File: src/rtl/seq_mul_pkg.sv
// seq_mul_pkg
//   Shared definitions for the sequential shift-add multiplier:
//   - DEFAULT_WIDTH : default operand width
//   - state_t       : controller state encoding (IDLE, RUN, DONE)
//   - cond_neg      : conditional two's-complement negate, used both to take
//                     operand magnitudes and to restore the product sign
package seq_mul_pkg;

    localparam int DEFAULT_WIDTH = 8;

    // Widest value cond_neg handles: a 2*32-bit product.
    localparam int NEG_W = 64;

    typedef enum logic [1:0] {
        IDLE = 2'd0,
        RUN  = 2'd1,
        DONE = 2'd2
    } state_t;

    // Callers zero-extend into NEG_W bits and cast the result back down.
    // The low bits of a two's-complement negation do not depend on the
    // upper bits, so the truncated result is exact at any width.
    function automatic logic [NEG_W-1:0] cond_neg(input logic [NEG_W-1:0] x,
                                                  input logic             en);
        return en ? (~x + 64'd1) : x;
    endfunction

endpackage

File: src/rtl/seq_multiplier.sv
// seq_multiplier
//   Sequential shift-add multiplier, WIDTH x WIDTH -> 2*WIDTH, one multiplier
//   bit per clock. Signed operands are handled as sign + magnitude: the
//   magnitudes are multiplied unsigned and the product is negated at the end.
// Ports
//   clk          rising-edge clock
//   rst          synchronous active-high reset
//   start        request, sampled only in IDLE
//   signed_mode  1 = two's-complement operands/product, sampled with start
//   a, b         multiplicand / multiplier, sampled with start
//   busy         high while the shift-add loop runs
//   done         one-cycle pulse, p valid from this cycle on
//   p            product, held until the next accepted operation completes
module seq_multiplier
    import seq_mul_pkg::*;
#(
    parameter int WIDTH = DEFAULT_WIDTH
) (
    input  logic                 clk,
    input  logic                 rst,
    input  logic                 start,
    input  logic                 signed_mode,
    input  logic [WIDTH-1:0]     a,
    input  logic [WIDTH-1:0]     b,
    output logic                 busy,
    output logic                 done,
    output logic [2*WIDTH-1:0]   p
);

    localparam int CW = $clog2(WIDTH + 1);

    state_t               state;
    state_t               next_state;
    logic [CW-1:0]        cnt;
    logic [WIDTH-1:0]     mcand;
    // Upper half accumulates partial sums; lower half starts as the
    // multiplier and is shifted out one bit per step as product bits enter.
    logic [2*WIDTH-1:0]   acc;
    logic                 neg;
    logic                 mode;

    logic [WIDTH-1:0]     mag_a;
    logic [WIDTH-1:0]     mag_b;
    logic [WIDTH:0]       sum;
    logic [2*WIDTH-1:0]   acc_step;
    logic [2*WIDTH-1:0]   product;
    logic                 last;

    // |-2^(WIDTH-1)| = 2^(WIDTH-1) still fits as a WIDTH-bit unsigned value.
    assign mag_a = WIDTH'(cond_neg(64'(a), signed_mode & a[WIDTH-1]));
    assign mag_b = WIDTH'(cond_neg(64'(b), signed_mode & b[WIDTH-1]));

    // WIDTH+1-bit add keeps the carry, which becomes the top bit after shift.
    assign sum      = {1'b0, acc[2*WIDTH-1:WIDTH]} + (acc[0] ? {1'b0, mcand} : '0);
    assign acc_step = {sum, acc[WIDTH-1:1]};
    assign last     = (cnt == CW'(WIDTH - 1));
    assign product  = (2*WIDTH)'(cond_neg(64'(acc_step), mode & neg));

    // State register
    always_ff @(posedge clk) begin
        if (rst) state <= IDLE;
        else     state <= next_state;
    end

    // Next-state logic
    always_comb begin
        next_state = state;
        case (state)
            IDLE:    if (start) next_state = RUN;
            RUN:     if (last)  next_state = DONE;
            DONE:    next_state = IDLE;
            default: next_state = IDLE;
        endcase
    end

    // Outputs
    always_comb begin
        busy = (state == RUN);
        done = (state == DONE);
    end

    // Datapath. p is written on the final step so it is already valid in
    // the DONE cycle.
    always_ff @(posedge clk) begin
        if (rst) begin
            cnt   <= '0;
            mcand <= '0;
            acc   <= '0;
            neg   <= 1'b0;
            mode  <= 1'b0;
            p     <= '0;
        end else begin
            case (state)
                IDLE: begin
                    if (start) begin
                        mode  <= signed_mode;
                        neg   <= signed_mode & (a[WIDTH-1] ^ b[WIDTH-1]);
                        mcand <= mag_a;
                        acc   <= {{WIDTH{1'b0}}, mag_b};
                        cnt   <= '0;
                    end
                end
                RUN: begin
                    acc <= acc_step;
                    cnt <= cnt + CW'(1);
                    if (last) p <= product;
                end
                default: ;
            endcase
        end
    end

endmodule
File: config.mk
export PLATFORM = asap7
export DESIGN_NAME = seq_multiplier
export DESIGN_NICKNAME = d
export VERILOG_FILES = /design/src/rtl/seq_mul_pkg.sv /design/src/rtl/seq_multiplier.sv
export SDC_FILE = /design/constraint.sdc
export NUM_CORES = 1
export LEC_CHECK = 0
export BUFFER_PORTS_ARGS = -buffer_cell BUFx2_ASAP7_75t_R
export CAP_MARGIN = 15
export CORE_MARGIN = 1
export CORE_UTILIZATION = 55
export CORNER = BC
export CTS_CLUSTER_DIAMETER = 20
export DETAILED_ROUTE_END_ITERATION = 6
export MAX_ROUTING_LAYER = M5
export PLACE_DENSITY_LB_ADDON = 0.15
export SETUP_SLACK_MARGIN = 30.0
export SKIP_LAST_GASP = 1
export SYNTH_ARGS = -nofsm -noshare
export SYNTH_HDL_FRONTEND = slang
export SYNTH_SLANG_ARGS = --single-unit
File: constraint.sdc
# times in ps, capacitances in fF
create_clock -name clk -period 490 [get_ports clk]
set_clock_uncertainty 10 [all_clocks]
set_input_delay 24.5 -clock clk [delete_from_list [all_inputs] [get_ports clk]]
set_output_delay 24.5 -clock clk [all_outputs]
set_load 0.5 [all_outputs]
==> flow_summary.yaml, run 1 <==
pwr:
  design_power_total_mw: 0.317
  p_per_area_nw_per_um2: 6310
  ir_worst_vdd_uv: 2150
  p_leak_nw: 33.5
placement:
  gp_congestion: 0.559
  dp_hpwl_um: 566
  post-place-ws_ps: 81.6
  io_buffers: 37
  dp.cells: 440
  placed_area_um2: 49.3
route:
  drc: 0
  dr_total_vias: 3154
  drt_iter0_drc: 82
  routed_wl_um: 781
  ant_nets: 0
  drt_first_pass_iters: 3
  routed_via_density: 7.01
  wl_per_cell_um: 1.74
setup_path:
  cp_num_buf_inv: 1
  critPathKind: "reg -> reg"
  slowest_stage: "DFFHQNx1"
  cp.arrival_ps: 432
  worstSetupEndpointType: "register"
  max_stage_delay_ps: 68
  critPathRequiredTime_ps: 514
  cp_common_cell: "OA21x2"
  path_cells: "XNOR2x1, OR4x1, AND3x1, OA22x2, AO21x1, OA211x2, OA21x2, OA21x2, FAx1, INVx1, AND4x2, AO31x2, XNOR2x1, OA21x2"
  path_delay_family: "compound AO/OA/AOI/OAI gates"
  start_kind: "register"
  worst-path-max-fanout: 10
cts:
  cts_num_sinks: 48
  htreeDepth: 2
  cts.clk_slew.worst_paths_ps: 32
  cts_setup_buffers: 0
  cts.path.max_buffers: 2
  numCtsBuffers: 5
  root_buffer: "BUFx2"
  cts_tree: "done"
  clkLatencyLatePin_ps: 42
floorplan:
  ios: 38
  die_height_um: 11.2
  row_count: 33
  core_area_um2: 81.8
  die_area_um2: 126
  start_util_pct: 57.3
  chipWidth_um: 11.2
cells_and_area:
  area_growth_pct: 7.28
  final_cell_mix: "DFFHQNx1 (48), BUFx2 (44), INVx1 (36)"
  layout-drive-gt1-share_pct: 44.5
  final-instance-count-excl-fill: 450
  layout_commonest_cell: "DFFHQNx1"
  fin_area_um2: 50.3
  nFillCells: 443
  nets: 405
  antenna_cells: 0
worst_hold_path:
  hp-class: "in -> reg"
sta:
  setup_viol: 0
  min_period_over_period_pct: 83.2
  timing.final.ws_setup_ps: 82.4
  rsz0062_at_grt: "false"
  finalSetupTns_ps: 0
  finalHoldViolCount: 0
  tightest_slew_ps: 171
  slew_violations: 0
  relSlewSlack_pct: 46.6
  layout_min_cycle_time_ps: 408
  max_freq_mhz: 2450
synthesis:
  ys_ff_latch: 48
  synth_cell_types: 40
  yosysWarnings: 1
  synth_area_leader_cell: "DFFHQNx1"
  syn-cell-area_um2: 46.9
  postSynthCellCount: 364
  synth_top_area_share_pct: 29.9
  avgSynthCellArea_um2: 0.129
  ys_seq_area_share_pct: 29.9
  synth.area.top_cells: "DFFHQNx1 (30%), OA211x2 (8.7%), XNOR2x2 (5.5%)"
  synth_nets: 386
status:
  status: "finished clean"
grt:
  grt_util_all_layers_pct: 10.2
  grt_pass1_wl_um: 1300
  grt_max_degree: 40
  grt_pass1_vias: 2915
  grt-ovfl-total: 0
flow_run:
  drv_cap: 0
==> power breakdown <==
| group | internal (mW) | switching, mW | total [mW] |
|---|---|---|---|
| Clock | 0.0349 | 0.0509 | 0.0858 |
| Sequential | 0.154 | 0.0107 | 0.165 |
| Combinational | 0.0359 | 0.0307 | 0.0666 |
==> registers in the layout (all words and copies together) (netlist names) <==
register  flops
state         2
acc          16
cnt           4
p            16
mcand         8
neg           1
mode          1
==> per-stage QoR <==
| stage | hold slack, ps | utilization, % |
|---|---|---|
| 3_5_place_dp | 37.2 | 60.3 |
| 5_1_grt | 3.30 | 61.5 |
| 2_1_floorplan | 12.3 | - |
| 3_3_place_gp | 36.9 | 60.3 |
| 4_1_cts | 3.01 | 61.5 |
| 6_report | 4.01 | 61.5 |
==> synth_stat cells (all sizes together) <==
cell	count
AO31	1
AND4	1
XNOR2	21
XOR2	14
AOI211	7
AOI21	2
DFFHQN	48
AND2	12
INV	36
OAI21	6
OA211	35
OR5	4
OR4	3
OAI22	8
AND3	22
MAJ	3
OR3	23
AO32	1
AO22	1
OA22	2
OA21	17
AND5	2
AO221	1
FA	2
AO21	20
BUF	29
NAND2	19
OR2	12
NOR2	12
==> layout make-up <==
type	instances	area, um^2	share of cell area (%)
clock buffer	7	0.714	1.42
clock inverter	1	0.117	0.232
sequential	48	14.0	27.8
tap	66	1.92	3.83
multi-input combinational	251	28.9	57.6
timing repair buffer	41	3.02	6.00
inverter	36	1.57	3.13
==> layer usage <==
metal | routed length (um) | vias up | part of all wire (%) | track usage [%]
M1 | - | 1285 | - | -
M2 | 351 | 1735 | 45 | 19.5
M3 | 362 | 117 | 46 | 14.7
M4 | 49 | 17 | 6.3 | 1.84
M5 | 18 | 0 | 2.3 | 2.01
M6 | 0 | 0 | 0 | -
M7 | 0 | - | 0 | -
==> logic make-up after synthesis <==
family                   count (synthesis)  synth area share (%)
AO/OA/AOI/OAI                          101                  25.2
XOR/XNOR                                35                  12.2
adder cells (fa/ha/maj)                  5                  1.71
buffers and inverters                   65                  8.40
flip-flops                              48                  29.9
AND/OR/NAND/NOR                        110                  22.7
==> path summary, 6_finish.rpt <==
path         slack (ps)             startpoint                     to  depth (start not counted)
max                  82  mcand[4]$_SDFFE_PP0P_     p[15]$_SDFFE_PP0P_                         14
min reg2reg          39  mcand[7]$_SDFFE_PP0P_  mcand[7]$_SDFFE_PP0P_                          2
min                   4                   a[7]  mcand[7]$_SDFFE_PP0P_                          3
max reg2reg          82  mcand[4]$_SDFFE_PP0P_     p[15]$_SDFFE_PP0P_                         14
==> worst reg2reg max path, stage delays in order, from the launching register on <==
cell and delay (ps):
DFFHQNx1 68, XNOR2x1 26, OR4x1 28, AND3x1 12, OA22x2 24, AO21x1 16
OA211x2 25, OA21x2 17, OA21x2 19, FAx1 55, INVx1 21, AND4x2 29
AO31x2 17, XNOR2x1 16, OA21x2 17
==> repair_timing <==
| item | CTS | global route |
|---|---|---|
| hold buffers | 2 | 0 |
| hold endpoints to repair | 11 | 0 |
| resized for setup | 0 | 0 |
Note: power is estimated with default switching activity, not from simulation.
==> run 2: changes to the inputs <==
- clock period: 490 -> 390 ps (I/O delays scaled with it)
==> run 2 against run 1 <==
Against the previous run:
- via count up 2.8%
- sequential cell count stayed put
- highest routed layer unchanged
- cell count rose by 4.9%
- register-to-register slack got worse by 57 ps
- combinational power is 34% higher
- worst setup slack lost 57 ps
- design area grew 4.9%
- clock power grew 62%
- critical path type unchanged
==> flow_summary.yaml, run 2 (same netlist as run 1, synthesis figures left out) <==
setup_path:
  cp.arrival_ps: 389
  path_delay_family: "compound AO/OA/AOI/OAI gates"
  max_stage_delay_ps: 51
  slowest_stage: "DFFHQNx1"
  cp_num_buf_inv: 1
  start_kind: "register"
  worstReg2RegEnd: "p[15]$_SDFFE_PP0P_"
  critPathKind: "reg -> reg"
  reg2reg_from: "acc[0]$_SDFFE_PP0P_"
  worstSetupEndpointType: "register"
  path_cells: "OR3x1, OA22x2, MAJx2, OA22x2, AO21x1, OA211x2, OA21x2, OA21x2, FAx1, INVx1, AND4x2, AO31x2, XNOR2x1, OA21x2"
  cp.depth: 14
  r2r_setup_slack_ps: 26
  reg2reg_depth: 14
  worst-path-max-fanout: 4
  critPathRequiredTime_ps: 415
  cp_common_cell: "OA21x2"
grt:
  grt_max_degree: 40
  grt_pass1_vias: 2970
  grt_util_all_layers_pct: 10.2
  grt-ovfl-total: 0
  grt_pass1_wl_um: 1320
sta:
  rsz0062_at_grt: "true"
  layout_min_cycle_time_ps: 364
  finalSetupTns_ps: 0
  timing.hold.ws_ps: 3.10
  setup_viol: 0
  min_period_over_period_pct: 93.4
  max_freq_mhz: 2750
  relSlewSlack_pct: 45.8
  slew_violations: 0
  finalHoldViolCount: 0
  tightest_slew_ps: 173
pwr:
  p_per_area_nw_per_um2: 8250
  p_leak_nw: 36.4
  design_power_total_mw: 0.435
  ir_worst_vdd_uv: 3170
cells_and_area:
  fin_area_um2: 52.7
  regArea_um2: 14.0
  layout_commonest_cell: "BUFx2"
  multi_input_area_um2: 28.9
  final_cell_mix: "BUFx2 (51), DFFHQNx1 (45), INVx1 (36)"
  final-instance-count-excl-fill: 472
  area_growth_pct: 12.5
  nFillCells: 455
  layout-drive-gt1-share_pct: 48.3
  nets: 427
  largest_registers: "acc x16, p x16, mcand x8"
  antenna_cells: 0
route:
  dr_total_vias: 3242
  routed_via_density: 6.87
  drc: 0
  drt_iter0_drc: 76
  routed_wl_um: 789
  ant_nets: 0
  drt_first_pass_iters: 4
  wl_per_cell_um: 1.67
floorplan:
  ios: 38
  die_height_um: 11.2
  chipWidth_um: 11.2
  start_util_pct: 57.3
  core_area_um2: 81.8
  row_count: 33
  die_area_um2: 126
worst_hold_path:
  min_path_cells: 3
  hold_end: "mcand[2]$_SDFFE_PP0P_"
  hp-class: "in -> reg"
  hold_start: "a[2]"
placement:
  io_buffers: 37
  dp_hpwl_um: 563
  placed_area_um2: 49.9
  gp_congestion: 0.565
  dp.cells: 446
flow_run:
  drv_cap: 0
cts:
  cts_num_sinks: 48
  htreeDepth: 2
  numCtsBuffers: 5
  cts.path.max_buffers: 2
  clkLatencyLatePin_ps: 43
  cts.clk_slew.worst_paths_ps: 34
  root_buffer: "BUFx2"
  cts_tree: "done"
status:
  status: "finished clean"
run 2: changes by cell type in the layout (fill, tap and decap cells not counted):
cell and delta:
BUFx4f -1, DFFHQNx1 -3, BUFx6f +1, DFFHQNx2 +3
BUFx3 +14, CKINVDCx5p33 +1, BUFx2 +7, BUFx24 +1
INVx6 -1
run 2: layout make-up:
cell class / instances / share of cell area [%]
multi-input cells: 251 / 54.9
flip-flops and latches: 48 / 26.6
repair buffers: 63 / 9.29
well taps: 66 / 3.65
inverters: 36 / 2.99
clock buffers: 7 / 1.96
clock inverters: 1 / 0.608
run 2: timing repair:
| action | CTS | global route |
|---|---|---|
| setup endpoints to repair | 1 | 1 |
| setup buffers | 7 | 2 |
| hold buffers | 7 | 2 |
| gates resized for setup | 1 | 2 |
| gates cloned | 0 | 0 |
| pin swaps | 3 | 2 |
| endpoints found under the hold margin | 13 | 2 |
run 2: metal layers:
metal | up-vias | wire length, um | track usage, %
M4 | 18 | 60 | 1.87
M7 | - | 0 | -
M1 | 1328 | - | -
M5 | 0 | 16 | 1.84
M6 | 0 | 0 | -
M2 | 1752 | 345 | 19.9
M3 | 144 | 367 | 14.7
run 2: stage by stage:
stage,worst slack [ps],utilization (%)
after global placement,16.7,61.0
after global routing,16.2,64.5
after CTS,25.0,64.0
final,25.9,64.5
after floorplan,7.15,-
after detailed placement,12.7,61.0
run 2: worst max-delay path by stage:
stage                        start                 end  slack, ps
5_1_grt        acc[0]$_SDFFE_PP0P_  p[15]$_SDFFE_PP0P_         16
2_1_floorplan  acc[8]$_SDFFE_PP0P_  p[15]$_SDFFE_PP0P_          7
3_5_place_dp   acc[0]$_SDFFE_PP0P_  p[15]$_SDFFE_PP0P_         13
3_3_place_gp   acc[0]$_SDFFE_PP0P_  p[15]$_SDFFE_PP0P_         17
6_report       acc[0]$_SDFFE_PP0P_  p[15]$_SDFFE_PP0P_         26
4_1_cts        acc[0]$_SDFFE_PP0P_  p[15]$_SDFFE_PP0P_         25
run 2: power breakdown:
part           switching (mW)  internal [mW]
Combinational          0.0400         0.0490
Clock                  0.0672         0.0722
Sequential             0.0129          0.194
run 2: worst min-delay path, stage by stage:
cell and delay [ps]:
BUFx2 11, XOR2x2 18, OA211x2 20
==> run 3: changes to the inputs <==
- SLEW_MARGIN: not set -> 15
- clock period: 390 -> 460 ps (I/O delays scaled with it)
==> run 3 against run 2 <==
Against the previous run:
- clock power decreased by 45%
- utilization decreased by 2.9 points
- worst setup slack improved by 23 ps
- die area unchanged
- first-iteration DRC count increased by 1.3%
- sequential power decreased by 15%
- power decreased by 26%
- fmax decreased by 11%
- largest cell class unchanged
- largest power group unchanged
==> flow_summary.yaml, run 3 (same netlist as run 1, synthesis figures left out) <==
route:
  drt_first_pass_iters: 3
  drt_iter0_drc: 77
  dr_total_vias: 3119
  routed_wl_um: 768
  ant_nets: 0
  drc: 0
  wl_per_cell_um: 1.70
  routed_via_density: 6.92
setup_path:
  max_stage_delay_ps: 69
  cp_common_cell: "OA21x2"
  critPathKind: "reg -> reg"
  path_cells: "XNOR2x1, OR4x1, AND3x1, OA22x2, AO21x1, OA211x2, OA21x2, OA21x2, FAx1, INVx1, AND4x2, AO31x2, XNOR2x1, OA21x2"
  reg2reg_from: "mcand[4]$_SDFFE_PP0P_"
  cp.arrival_ps: 435
  slowest_stage: "DFFHQNx1"
  start_kind: "register"
  critPathRequiredTime_ps: 484
  startpoint: "mcand[4]$_SDFFE_PP0P_"
  reg2reg_depth: 14
  worst-path-max-fanout: 10
  worstSetupEndpointType: "register"
status:
  status: "finished clean"
flow_run:
  drv_cap: 0
grt:
  grt_pass1_wl_um: 1270
  grt_max_degree: 40
  grt_util_all_layers_pct: 9.81
  grt-ovfl-total: 0
  grt_pass1_vias: 2869
pwr:
  ir_worst_vdd_uv: 1880
  p_leak_nw: 33.5
  p_per_area_nw_per_um2: 6420
placement:
  gp_congestion: 0.559
  dp_hpwl_um: 568
  io_buffers: 37
cts:
  cts_num_sinks: 48
  cts_tree: "done"
  root_buffer: "BUFx2"
  cts.path.max_buffers: 2
  htreeDepth: 2
  clkLatencyLatePin_ps: 44
  numCtsBuffers: 5
  cts.clk_slew.worst_paths_ps: 36
  cts_setup_buffers: 0
cells_and_area:
  regArea_um2: 14.0
  layout-drive-gt1-share_pct: 44.7
  antenna_cells: 0
  nets: 406
  layout_commonest_cell: "DFFHQNx1"
  multi_input_area_um2: 28.9
  nFillCells: 436
  final_util_pct: 61.6
  area_growth_pct: 7.46
  final_cell_mix: "DFFHQNx1 (48), BUFx2 (44), INVx1 (36)"
  largest_registers: "acc x16, p x16, mcand x8"
floorplan:
  start_util_pct: 57.3
  die_area_um2: 126
  ios: 38
  die_height_um: 11.2
  row_count: 33
  chipWidth_um: 11.2
  core_area_um2: 81.8
sta:
  relSlewSlack_pct: 45.6
  rsz0062_at_grt: "false"
  setup_viol: 0
  layout_min_cycle_time_ps: 411
  finalHoldViolCount: 0
  min_period_over_period_pct: 89.4
  tightest_slew_ps: 174
  slew_violations: 0
  max_freq_mhz: 2430
  finalSetupTns_ps: 0
worst_hold_path:
  hold_start: "a[7]"
  hp-class: "in -> reg"
  min_path_cells: 3
==> run 3: cell type report <==
type                            count  share of cell area [%]
Clock buffer                        5                   0.724
Clock inverter                      3                   0.926
Inverter                           36                    3.13
Multi-Input combinational cell    251                    57.5
Sequential cell                    48                    27.8
Tap cell                           66                    3.82
Timing Repair Buffer               42                    6.16
==> run 3: per-stage QoR <==
step           hold slack (ps)  cell area, um^2  power (mW)  worst slack (ps)  std cells
4_1_cts                   1.39             50.4       0.324              51.0        451
3_3_place_gp              36.8             49.4       0.251              58.9        441
5_1_grt                   2.43             50.4       0.332              37.0        451
2_1_floorplan             10.8             46.9       0.245              75.0        364
3_5_place_dp              36.4             49.4       0.252              51.8        441
6_report                 0.821             50.4       0.323              48.6        451
==> run 3: power by group <==
part           internal (mW)  switching, mW  leakage (nW)
clock                 0.0200         0.0569         0.409
sequential             0.164         0.0114          7.84
combinational         0.0384         0.0326          25.2
==> run 3: final timing paths <==
kind	end	slack, ps
max	p[15]$_SDFFE_PP0P_	49
min reg2reg	mcand[7]$_SDFFE_PP0P_	39
max reg2reg	p[15]$_SDFFE_PP0P_	49
min	mcand[7]$_SDFFE_PP0P_	0.8
==> run 3: repair_timing <==
| action | in CTS | in global routing |
|---|---|---|
| endpoints found under the hold margin | 11 | 0 |
| endpoints found under the setup margin | 0 | 0 |
| hold buffers | 2 | 0 |
| resized for setup | 0 | 0 |
==> run 3: layer usage <==
metal | up-vias | global-route usage, % | wire (um)
M1 | 1286 | - | -
M2 | 1673 | 18.4 | 341
M3 | 141 | 14.6 | 357
M4 | 19 | 1.94 | 52
M5 | 0 | 1.71 | 16
M6 | 0 | - | 0
M7 | - | - | 0
==> run 3: critical path: cells and delay by family (launching register included) <==
family | cells | cell delay, ps
XOR/XNOR | 2 | 41
AO/OA/AOI/OAI | 7 | 136
adder cells (fa/ha/maj) | 1 | 55
buffers and inverters | 1 | 21
flip-flops | 1 | 69
AND/OR/NAND/NOR | 3 | 68
